===== config.mk =====
export PLATFORM = ihp-sg13g2
export DESIGN_NAME = game_timer
export DESIGN_NICKNAME = d
export VERILOG_FILES = /design/src/rtl/game_timer.sv
export SDC_FILE = /design/constraint.sdc
export NUM_CORES = 1
export LEC_CHECK = 0
export ABC_AREA = 1
export BUFFER_PORTS_ARGS = -buffer_cell sg13g2_buf_2
export CAP_MARGIN = 20
export CORE_AREA = 24 24 87 90
export CTS_CLUSTER_SIZE = 6
export DETAILED_ROUTE_END_ITERATION = 8
export DIE_AREA = 0 0 111 114
export SLEW_MARGIN = 20
export SYNTH_ARGS = -nofsm -noshare
export SYNTH_HDL_FRONTEND = slang
export SYNTH_SLANG_ARGS = --single-unit

===== constraint.sdc =====
create_clock -name clk_50 -period 1.6 [get_ports clk_50]
set_input_delay 0.08 -clock clk_50 [delete_from_list [all_inputs] [get_ports clk_50]]
set_output_delay 0.08 -clock clk_50 [all_outputs]
set_load 0.01 [all_outputs]

===== src/rtl/game_timer.sv =====
// rtl/game_timer.sv - match countdown timer, BCD M:SS, driven by 1 Hz tick edges
//
// Counts remaining match time down once per rising edge of clk_1s (sampled as
// data in the clk_50 domain) and flags run / hurry-up / time-up to the game FSM.
//
// Ports:
//   clk_50     in   system clock
//   reset_n    in   asynchronous active-low reset
//   clk_1s     in   1 Hz square wave, synchronous to clk_50
//   start      in   level, begin or resume counting
//   pause      in   level, suspend counting
//   reload     in   level, return to IDLE with the start value
//   min        out  minutes digit, BCD
//   sec_tens   out  seconds tens digit, 0-5
//   sec_units  out  seconds units digit, BCD
//   running    out  high while counting
//   hurry      out  remaining time at or below HURRY_SEC while min is 0 (RUN/PAUSE)
//   time_up    out  single-cycle pulse when 0:00 is first shown
//   expired    out  high in DONE
module game_timer #(
    parameter int unsigned START_MIN = 3,
    parameter int unsigned START_SEC = 0,
    parameter int unsigned HURRY_SEC = 30
) (
    input  logic       clk_50,
    input  logic       reset_n,
    input  logic       clk_1s,
    input  logic       start,
    input  logic       pause,
    input  logic       reload,
    output logic [3:0] min,
    output logic [2:0] sec_tens,
    output logic [3:0] sec_units,
    output logic       running,
    output logic       hurry,
    output logic       time_up,
    output logic       expired
);

    localparam logic [1:0] ST_IDLE  = 2'd0;
    localparam logic [1:0] ST_RUN   = 2'd1;
    localparam logic [1:0] ST_PAUSE = 2'd2;
    localparam logic [1:0] ST_DONE  = 2'd3;

    localparam logic [3:0] START_MIN_D   = 4'(START_MIN);
    localparam logic [2:0] START_TENS_D  = 3'(START_SEC / 10);
    localparam logic [3:0] START_UNITS_D = 4'(START_SEC % 10);
    localparam logic [6:0] HURRY_SEC_D   = 7'(HURRY_SEC);

    logic [1:0] state_q, state_d;
    logic [3:0] min_q, min_d;
    logic [2:0] tens_q, tens_d;
    logic [3:0] units_q, units_d;
    logic       clk_1s_q, clk_1s_d;
    logic       time_up_q, time_up_d;

    logic       tick;
    logic       is_zero;
    logic       is_one;
    logic [6:0] sec_val;

    assign tick    = clk_1s & ~clk_1s_q;
    assign is_zero = (min_q == 4'd0) && (tens_q == 3'd0) && (units_q == 4'd0);
    assign is_one  = (min_q == 4'd0) && (tens_q == 3'd0) && (units_q == 4'd1);

    always_comb begin
        state_d   = state_q;
        min_d     = min_q;
        tens_d    = tens_q;
        units_d   = units_q;
        clk_1s_d  = clk_1s;
        time_up_d = 1'b0;

        if (reload) begin
            // Reload beats everything, including a tick arriving this cycle.
            state_d = ST_IDLE;
            min_d   = START_MIN_D;
            tens_d  = START_TENS_D;
            units_d = START_UNITS_D;
        end else begin
            case (state_q)
                ST_IDLE: begin
                    if (start) begin
                        // A 0:00 start value has nothing to count; expire at once.
                        if (is_zero) begin
                            state_d   = ST_DONE;
                            time_up_d = 1'b1;
                        end else begin
                            state_d = ST_RUN;
                        end
                    end
                end
                ST_RUN: begin
                    if (tick) begin
                        if (units_q != 4'd0) begin
                            units_d = units_q - 4'd1;
                        end else begin
                            units_d = 4'd9;
                            if (tens_q != 3'd0) begin
                                tens_d = tens_q - 3'd1;
                            end else begin
                                tens_d = 3'd5;
                                if (min_q != 4'd0) begin
                                    min_d = min_q - 4'd1;
                                end
                            end
                        end
                    end
                    // Reaching 0:00 wins over a coincident pause.
                    if (tick && is_one) begin
                        state_d   = ST_DONE;
                        time_up_d = 1'b1;
                    end else if (pause) begin
                        state_d = ST_PAUSE;
                    end
                end
                ST_PAUSE: begin
                    if (start) begin
                        state_d = ST_RUN;
                    end
                end
                default: begin
                    state_d = ST_DONE;
                end
            endcase
        end
    end

    always_ff @(posedge clk_50 or negedge reset_n) begin
        if (!reset_n) begin
            state_q   <= ST_IDLE;
            min_q     <= START_MIN_D;
            tens_q    <= START_TENS_D;
            units_q   <= START_UNITS_D;
            // Start high so a clk_1s already high at reset release is not a tick.
            clk_1s_q  <= 1'b1;
            time_up_q <= 1'b0;
        end else begin
            state_q   <= state_d;
            min_q     <= min_d;
            tens_q    <= tens_d;
            units_q   <= units_d;
            clk_1s_q  <= clk_1s_d;
            time_up_q <= time_up_d;
        end
    end

    assign sec_val   = (7'(tens_q) * 7'd10) + 7'(units_q);

    assign min       = min_q;
    assign sec_tens  = tens_q;
    assign sec_units = units_q;
    assign running   = (state_q == ST_RUN);
    assign expired   = (state_q == ST_DONE);
    assign time_up   = time_up_q;
    assign hurry     = ((state_q == ST_RUN) || (state_q == ST_PAUSE)) &&
                       (min_q == 4'd0) && (sec_val <= HURRY_SEC_D);

endmodule


==> results by group, run 1 <==
Outcome
  • Status: finished, final reports clean

Global routing
  • Metal2 track demand over resource: 8.523%
  • Antenna violations before repair: 0
  • Metal3 GRT Util: about 6.4%
  • Grt ovf: 0
  • Number of global-route vias before repair: 798
  • Global-route wire length before repair: 4.852 mm
  • GRT Metal4 Usage: 0%
  • Busiest layer in global routing: Metal2
  • Largest net degree at the start of global routing: 8
  • GRT Total Usage: 3.657%

Power
  • Logic pwr share: between 20% and 30%
  • Sw Pwr: between 300 and 400 uW
  • Internal power: between 800 and 900 uW
  • Static Leak: between 100 and 150 nW
  • Clk network pwr share: 12.7%
  • Pwr/cell area: 643.4 nW/um2
  • Switching portion of total power: 28.40%
  • Overall power: 1.159 mW
  • Sequential share of power: roughly three fifths
  • VDD IR max: around 5.0 mV

Place
  • Detailed Place HPWL: roughly 2.3 mm
  • Gp weighted congestion: just under 0.5
  • Worst slack at placement: 0.4777 ns
  • Area of placed instances: 1735 um2
  • Port bufs: 20

Timing
  • RSZ-0062 raised after global routing: false
  • Setup_tns: 0 ns
  • Clk_skew: 0.007255 ns
  • Period minus WS final: 1.154 ns
  • Rel. slew slack: around nine tenths
  • Worst setup slack after layout: 0.4459 ns
  • FMAX: 0.8665 GHz
  • Least-Margin Pin Slew: between 0.2 and 0.25 ns
  • Pins over their fanout limit: 0
  • Fin crit share: 72.13%
  • Max-slew violations: 0
  • Final setup viols: 0
  • Final Hold Viols: 0

Route
  • DRT iter0 DRCs: 26
  • WL per Instance: 20.49 um
  • Final wirelength: 2.910 mm
  • WL Metal4: 4 um
  • Pre-antenna DRT Iters: 3
  • Via/cell ratio: 5.415
  • DR WL Metal3: 1.397 mm
  • ANT nets after route: 0
  • Wire length on Metal2: 1.508 mm
  • Via count: 769
  • Residual DRC: 0

Finish
  • Commonest cells after routing, fill and taps aside: 25 x buf_2, 20 x nand2_1, 17 x inv_1, 15 x dfrbpq_1, 13 x nor2_1
  • Final nets: 149
  • Commonest non-fill, non-tap cell in the layout: buf_2
  • Ant. Diodes: 0
  • Layout area overhead: 16.55%
  • Share of layout cells above drive strength 1: 26.76%
  • Fillcell total: 244
  • Design area: 1802 um2

Worst setup path
  • Critical path launch point type: register
  • CP arrival: 1.07 ns
  • Worst reg2reg path depth: 9
  • R2R setup slack: 0.47 ns
  • Crit end category: output port
  • CP Class: register to output port
  • Worst EP required: 1.52 ns
  • End of the worst register-to-register path: min[2]
  • Crit path max fanout: 4
  • Critical R2R Launch: state_q[0]

Floorplanning
  • Initial core utilization: 40.65%
  • Row count: 16
  • Chip width: 111 um
  • Die Y: around 110 um
  • Core Box Area: 3803 um2
  • Tap cells: 0
  • # IOs: 21
  • Die area: 12650 um2

Clock network
  • Worst skew pair latency: 0.19 ns
  • TritonCTS clock tree: built
  • Sink Count: 15
  • Number of CTS-inserted buffers: 5
  • Clk slew on worst S/H paths: 0.05 ns
  • CTS root buffer: buf_2
  • Longest Clk Path Bufs: 2
  • Post_cts resized: 0
  • CTS H-Tree Depth: 2

Synth
  • Post-synth top area share: 47.54%
  • Flop and latch count out of synthesis: 15
  • Syn Inst Count: roughly 110
  • Avg Inst Size Synth: 13.68 um2
  • Mapped cell area: 1546 um2
  • Sequential area share after synthesis: 47.54%
  • Synth top area cells: dfrbpq_1 48%, nand2_1 9.4%, o21ai_1 6.5%
  • Syn_nets: 119
  • Synth Warn #: 1
  • Largest area contributor in the netlist: dfrbpq_1
  • Yosys cell types: 19

Flow run
  • Max-Cap Viols: 0

Hold path
  • Worst Hold End: sec_units[3]
  • Worst hold path type: input pin to register
  • Hold depth: 2
  • Hold wc startpoint: reload
[metal layers]
metal,up-vias,part of all wire (%)
Metal2,341,52
Metal3,2,48
Metal5,-,0
Metal4,0,0.14
Metal1,426,-
[cells in the mapped netlist, drive strengths merged]
cell type,count
xnor2,1
dfrbpq,15
nor2,17
nand3,10
nor2b,4
buf,1
nor4,1
nand2,22
a21oi,9
nor3,2
nand2b,1
inv,19
o21ai,11
[worst max-delay path, cell delays in order, from the launching register on]
cell and delay (ns):
dfrbpq_1 0.21, nor2_2 0.09, nand2_1 0.09, nor2_2 0.10, inv_1 0.05, nand2_1 0.03
a21oi_1 0.03, nor4_1 0.15, buf_2 0.14
[power groups by stage]
stage | combinational, mW | clock [mW] | sequential [mW]
2_1_floorplan | 0.211 | 0 | 0.685
3_3_place_gp | 0.335 | 0 | 0.682
3_5_place_dp | 0.338 | 0 | 0.685
4_1_cts | 0.341 | 0.152 | 0.678
5_1_grt | 0.386 | 0.170 | 0.689
6_report | 0.335 | 0.147 | 0.677
[registers in the layout, indices dropped and copies added, names as in the netlist]
| signal | count |
|---|---|
| clk_1s_q | 1 |
| min | 4 |
| sec_tens | 3 |
| sec_units | 4 |
| state_q | 2 |
| time_up | 1 |
[how the worst max path moves through the flow]
| stage | from | to | depth (start not counted) |
|---|---|---|---|
| after detailed placement | state_q[0] | min[2] | 9 |
| after global placement | state_q[0] | min[0] | 9 |
| after floorplan | state_q[0] | min[2] | 9 |
| after CTS | sec_units[1] | hurry | 8 |
| final | sec_units[1] | hurry | 8 |
| after global routing | sec_units[1] | hurry | 8 |
[area by class of cell]
class                   count  area (um2)  share of cell area (%)
flip-flops and latches     15       734.8                   40.79
multi-input cells          78       684.0                   37.97
repair buffers             24       219.5                   12.19
inverters                  19       112.5                   6.244
clock buffers               5       45.36                   2.518
clock inverters             1       5.443                  0.3021
[logic make-up (layout without fill, tap and decap cells)]
| group | Yosys count | after routing | synth area share, % |
|---|---|---|---|
| flops | 15 | 15 | 47.54 |
| compound gates | 20 | 20 | 12.09 |
| buf+inv | 20 | 49 | 8.216 |
| xor+xnor | 1 | 1 | 0.9390 |
| simple gates | 57 | 57 | 31.22 |
[repair_timing]
action	4_1_cts	5_1_grt
hold buffers	1	0
setup buffers	0	0
hold endpoints to repair	1	0
[per-stage QoR]
step	hold slack, ns	std cells	util [%]
final	0.06735	142	47.38
after global routing	0.05815	142	47.38
after CTS	0.06507	142	47.38
after detailed placement	0.1992	135	45.61
after global placement	0.1985	135	45.61
after floorplan	0.1308	113	-
(Power assumes the default switching activity.)
==> run 2, diff against run 1 <==
==> constraint.sdc (replaced) <==
create_clock -name clk_50 -period 1 [get_ports clk_50]
set_input_delay 0.05 -clock clk_50 [delete_from_list [all_inputs] [get_ports clk_50]]
set_output_delay 0.05 -clock clk_50 [all_outputs]
set_load 0.01 [all_outputs]
==> results by group, run 2 (same netlist as run 1, synthesis figures left out) <==
Place
  • Area of placed instances: 1825 um2 (+5.2%)
  • Worst slack at placement: -0.03267 ns (-0.5104 ns)
  • Gp weighted congestion: 0.4956 (-0.24%)
  • Port bufs: 20 (unchanged)
  • Detailed Place HPWL: 2.431 mm (+4.0%)

Timing
  • Worst setup slack after layout: -0.03470 ns (-0.4806 ns)
  • FMAX: 0.9665 GHz
  • RSZ-0062 raised after global routing: true
  • Rel. slew slack: 93.58% (+2.7 points)
  • Pins over their fanout limit: 0 (unchanged)
  • Fin crit share: 103.5%
  • Clk_skew: 0.004705 ns (-0.002551 ns)
  • Setup_tns: -0.08545 ns (-0.08545 ns)
  • Least-Margin Pin Slew: 0.1609 ns (-0.06817 ns)
  • Final setup viols: 4 (+4)
  • Period minus WS final: 1.035 ns
  • Final Hold Viols: 0 (unchanged)
  • Max-slew violations: 0 (unchanged)

Finish
  • Ant. Diodes: 0 (unchanged)
  • Design area: 2103 um2 (+17%)
  • Fin util: 55.30% (+7.9 points)
  • Final nets: 173 (+16%)
  • Layout area overhead: 36.03%
  • Commonest cells after routing, fill and taps aside: 29 x buf_2, 24 x buf_1, 15 x inv_1, 12 x nand2_1
  • Commonest non-fill, non-tap cell in the layout: buf_2
  • Share of layout cells above drive strength 1: 38.69% (+12 points)

Route
  • Pre-antenna DRT Iters: 4 (+1)
  • Final wirelength: 3.270 mm (+12%)
  • WL Metal4: 105 um (+2500%)
  • ANT nets after route: 0 (unchanged)
  • DR WL Metal3: 1.434 mm (+2.6%)
  • Residual DRC: 0 (unchanged)
  • Wire length on Metal2: 1.730 mm (+15%)
  • Via count: 871 (+13%)
  • DRT iter0 DRCs: 55 (+110%)
  • WL per Instance: 19.46 um (-5.0%)
  • Via/cell ratio: 5.185 (-4.3%)

Power
  • VDD IR max: 7.356 mV (+46%)
  • Pwr/cell area: 988.8 nW/um2 (+54%)
  • Static Leak: 116.4 nW (-11%)

Worst setup path
  • Critical Path Max Stage Delay: 0.21 ns (about the same)
  • Crit path top cell by count: nor2_2
  • Crit end category: register
  • Critical-path top delay cell: dfrbpq_2
  • CP arrival: 1.09 ns (+0.02 ns)
  • CP Class: register to register
  • Largest delay share family, worst path: simple AND/OR/NAND/NOR gates
  • Buf+Inv Stages, Crit Path: 2 (unchanged)
  • Crit path max fanout: 3 (-1)
  • Worst EP required: 1.05 ns (-0.47 ns)
  • Critical path launch point type: register
  • Worst path cell trace: nor2_2 > nand2_2 > nor2_2 > buf_1 > nor2_2 > nor2b_2 > nand2_2 > inv_2 > nand3_1 > o21ai_1

Outcome
  • Status: finished with violations
  • Failing checks: setup timing

Global routing
  • Global-route wire length before repair: 5.292 mm (+9.1%)
  • Grt ovf: 0 (unchanged)
  • Antenna violations before repair: 0 (unchanged)
  • GRT Total Usage: 3.887% (+0.23 points)
  • Number of global-route vias before repair: 907 (+14%)
  • Largest net degree at the start of global routing: 9 (+1)

Floorplanning
  • Tap cells: 0 (unchanged)
  • Die Y: 114 um (unchanged)
  • Row count: 16 (unchanged)
  • Die area: 12650 um2 (unchanged)
  • Initial core utilization: 40.65% (unchanged)
  • Chip width: 111 um (unchanged)
  • Core Box Area: 3803 um2 (unchanged)
  • # IOs: 21 (unchanged)

Hold path
  • Worst hold path type: input pin to register

Clock network
  • CTS H-Tree Depth: 2 (unchanged)
  • Clk slew on worst S/H paths: 0.05 ns (about the same)
  • CTS root buffer: buf_2
  • Number of CTS-inserted buffers: 5 (unchanged)
  • TritonCTS clock tree: built
  • Sink Count: 15 (unchanged)
  • Worst skew pair latency: 0.18 ns (about the same)
  • Longest Clk Path Bufs: 2 (unchanged)

Flow run
  • Max-Cap Viols: 0 (unchanged)
run 2: changes by cell type in the layout (fill, tap and decap cells not counted), moves of 2 or more:
cell      change
nor2_1        -2
nor2_2        +2
dfrbpq_1      -4
inv_1         -2
nand2_2       +8
a21oi_2       +3
buf_1        +21
dfrbpq_2      +4
buf_2         +4
a21oi_1       -3
nand2_1       -8
run 2: metal layers:
metal	GRT usage [%]	up-vias	part of all wire [%]
Metal4	0	0	3.2
Metal5	0	-	0
Metal1	-	478	-
Metal2	9.718	372	53
Metal3	6.280	21	44
run 2: path summary, 6_finish.rpt:
path	start	end	slack, ns	cells past startpoint
max in group asynchronous	reset_n	state_q[1]	0.67	2
worst max-delay path	sec_units[1]	min[2]	-0.03	10
min in group asynchronous	reset_n	sec_tens[1]	0.12	1
worst max register to register	sec_units[1]	min[2]	-0.03	10
worst min register to register	min[3]	min[3]	0.31	2
worst min-delay path	reload	time_up	0.04	2
run 2: power by group:
group / internal (mW) / total (mW) / switching (mW)
clock network: 0.124 / 0.259 / 0.135
registers: 1.01 / 1.07 / 0.0608
logic: 0.336 / 0.752 / 0.416
total: 1.47 / 2.08 / 0.612
run 2: metrics by stage:
step	total power, mW	std cells	hold WS [ns]
final	2.079	168	0.04094
after global routing	2.226	168	0.02732
after CTS	2.017	164	0.02576
after detailed placement	1.680	147	0.1706
after global placement	1.671	147	0.1686
after floorplan	1.435	113	0.1008
run 2: cell type report:
| cell class | count | area, um2 |
|---|---|---|
| Sequential cell | 15 | 742.1 |
| Fill cell | 226 | 1700 |
| Timing Repair Buffer | 48 | 417.3 |
| Multi-Input combinational cell | 78 | 758.4 |
| Clock buffer | 7 | 59.88 |
| Inverter | 19 | 119.8 |
| Clock inverter | 1 | 5.443 |
run 2: timing repair:
| action | 4_1_cts | 5_1_grt |
|---|---|---|
| setup buffers | 10 | 5 |
| hold buffers | 1 | 0 |
| endpoints found under the hold margin | 1 | 0 |
| gates resized for setup | 16 | 11 |
| setup endpoints to repair | 4 | 11 |
| pin swaps | 5 | 3 |
==> run 3, diff against run 2 <==
--- a/config.mk
+++ b/config.mk
@@ -7,7 +7,6 @@
 export LEC_CHECK = 0
 export ABC_AREA = 1
 export BUFFER_PORTS_ARGS = -buffer_cell sg13g2_buf_2
-export CAP_MARGIN = 20
 export CORE_AREA = 24 24 87 90
 export CTS_CLUSTER_SIZE = 6
 export DETAILED_ROUTE_END_ITERATION = 8
==> constraint.sdc (replaced) <==
create_clock -name clk_50 -period 0.95 [get_ports clk_50]
set_input_delay 0.0475 -clock clk_50 [delete_from_list [all_inputs] [get_ports clk_50]]
set_output_delay 0.0475 -clock clk_50 [all_outputs]
set_load 0.01 [all_outputs]
==> results by group, run 3 (same netlist as run 1, synthesis figures left out) <==
Timing
  • Period minus WS final: between 1 and 1.5 ns
  • RSZ-0062 raised after global routing: true
  • Max-slew violations: 0 (unchanged)
  • Rel. slew slack: 95.01% (+1.4 points)
  • Final Hold Viols: 0 (unchanged)
  • Hold Slack: 0.1181 ns (+0.07714 ns)
  • Clk_skew: 0.005922 ns (+0.001217 ns)
  • Worst setup slack after layout: -0.08648 ns (-0.05178 ns)
  • Pins over their fanout limit: 0 (unchanged)
  • Fin crit share: 109.1%
  • FMAX: just under 1 GHz
  • Least-Margin Pin Slew: 0.1252 ns (-0.03564 ns)
  • Final setup viols: 5 (+1)

Worst setup path
  • Crit end category: output port
  • Worst path cell trace: nor2_2 > nand2_2 > nor2_2 > buf_2 > inv_2 > nand2_2 > a21oi_2 > nor4_2 > buf_2
  • Critical Path Max Stage Delay: 0.20 ns (about the same)
  • CP Class: register to output port
  • CP arrival: 0.99 ns (-0.10 ns)
  • Worst EP required: 0.90 ns (-0.15 ns)
  • R2R setup slack: -0.06 ns (-0.03 ns)
  • Crit path max fanout: 2 (-1)
  • Critical-path top delay cell: dfrbpq_2
  • Critical path launch point type: register

Place
  • Detailed Place HPWL: 2.528 mm (+4.0%)
  • Gp weighted congestion: 0.5055 (+2.0%)
  • Area of placed instances: 1878 um2 (+2.9%)
  • Placed Instances: 154 (+4.8%)
  • Worst slack at placement: -0.01582 ns (+0.01686 ns)
  • Port bufs: 20 (unchanged)

Floorplanning
  • Initial core utilization: 40.65% (unchanged)
  • Tap cells: 0 (unchanged)
  • Die Y: 114 um (unchanged)
  • Core Box Area: 3803 um2 (unchanged)
  • Die area: 12650 um2 (unchanged)
  • Chip width: 111 um (unchanged)
  • Row count: 16 (unchanged)
  • # IOs: 21 (unchanged)

Clock network
  • Worst skew pair latency: 0.19 ns (about the same)
  • TritonCTS clock tree: built
  • Longest Clk Path Bufs: 2 (unchanged)
  • Number of CTS-inserted buffers: 5 (unchanged)
  • Clk slew on worst S/H paths: 0.05 ns (about the same)
  • CTS root buffer: buf_2
  • Sink Count: 15 (unchanged)
  • CTS H-Tree Depth: 2 (unchanged)

Route
  • Pre-antenna DRT Iters: 4 (unchanged)
  • WL per Instance: 18.93 um (-2.7%)
  • DRT iter0 DRCs: 73 (+33%)
  • ANT nets after route: 0 (unchanged)
  • Wire length on Metal2: 1.686 mm (-2.5%)
  • DR WL Metal3: 1.511 mm (+5.4%)
  • Via/cell ratio: 5.178 (-0.12%)
  • Residual DRC: 0 (unchanged)
  • Final wirelength: 3.294 mm (+0.73%)
  • Via count: 901 (+3.4%)
  • WL Metal4: 88 um (-16%)

Global routing
  • Global-route wire length before repair: 5.580 mm (+5.4%)
  • Number of global-route vias before repair: 945 (+4.2%)
  • Largest net degree at the start of global routing: 9 (unchanged)
  • GRT Total Usage: 4.100% (+0.21 points)
  • Antenna violations before repair: 0 (unchanged)
  • Grt ovf: 0 (unchanged)

Power
  • Pwr/cell area: 1034 nW/um2 (+4.5%)
  • Static Leak: 113.2 nW (-2.7%)
  • VDD IR max: 9.180 mV (+25%)

Flow run
  • Max-Cap Viols: 0 (unchanged)

Finish
  • Final nets: 179 (+3.5%)
  • Design area: 2154 um2 (+2.4%)
  • Layout area overhead: 39.32%
  • Commonest non-fill, non-tap cell in the layout: buf_2
  • Share of layout cells above drive strength 1: 39.66% (+0.96 points)
  • Commonest cells after routing, fill and taps aside: 33 x buf_2, 26 x buf_1, 15 x inv_1, 13 x nand2_1, 12 x dfrbpq_1
  • Ant. Diodes: 0 (unchanged)
  • Post-route insts no fill: 174 (+3.6%)

Hold path
  • Worst hold path type: input pin to asynchronous set/reset pin

Outcome
  • Failing checks: setup timing
  • Status: finished with violations
-- run 3: repair_timing --
action | in CTS | in global routing
setup endpoints to repair | 5 | 11
pin swaps | 5 | 6
hold endpoints to repair | 1 | 1
setup buffers | 35 | 3
resized for setup | 16 | 14
hold buffers | 1 | 1
-- run 3: routing by layer --
layer | part of all wire [%] | vias up | global-route usage, %
Metal1 | - | 489 | -
Metal2 | 51 | 386 | 10.07
Metal3 | 46 | 22 | 6.763
Metal4 | 2.7 | 4 | 0
Metal5 | 0.21 | - | 0
-- run 3: worst max-delay path: cells and delay by family, from the launching register on --
family | cells | cell delay (ns)
flops | 1 | 0.20
buf+inv | 3 | 0.24
simple gates | 5 | 0.34
compound gates | 1 | 0.03
-- run 3: path summary, 6_finish.rpt --
check	from	end	cells after the start
setup / recovery	sec_units[1]	hurry	9
setup reg to reg	sec_units[1]	min[0]	10
max in group asynchronous	reset_n	state_q[1]	2
hold reg to reg	min[3]	min[3]	2
hold / removal	reset_n	sec_tens[0]	1
min in group clk_50	reload	time_up	3
-- run 3: through the flow --
step / TNS, ns / util [%] / total power [mW]
3_5_place_dp: -0.04494 / 49.38 / 1.813
6_report: -0.2815 / 56.63 / 2.226
5_1_grt: -1.154 / 56.63 / 2.380
4_1_cts: -0.4238 / 55.06 / 2.175
2_1_floorplan: -0.08810 / - / 1.510
3_3_place_gp: -0.02180 / 49.38 / 1.795
-- run 3: cell type report --
class | instances | area (um2)
fill | 225 | 1649
multi-input combinational | 78 | 767.5
sequential | 15 | 740.3
timing repair buffer | 54 | 460.9
inverter | 19 | 119.8
clock buffer | 7 | 59.88
clock inverter | 1 | 5.443
-- run 3: power breakdown --
group          total, mW  switching (mW)  internal, mW
logic              0.838           0.459         0.378
clock network      0.281           0.150         0.131
registers           1.11          0.0523          1.06
total               2.23           0.662          1.56
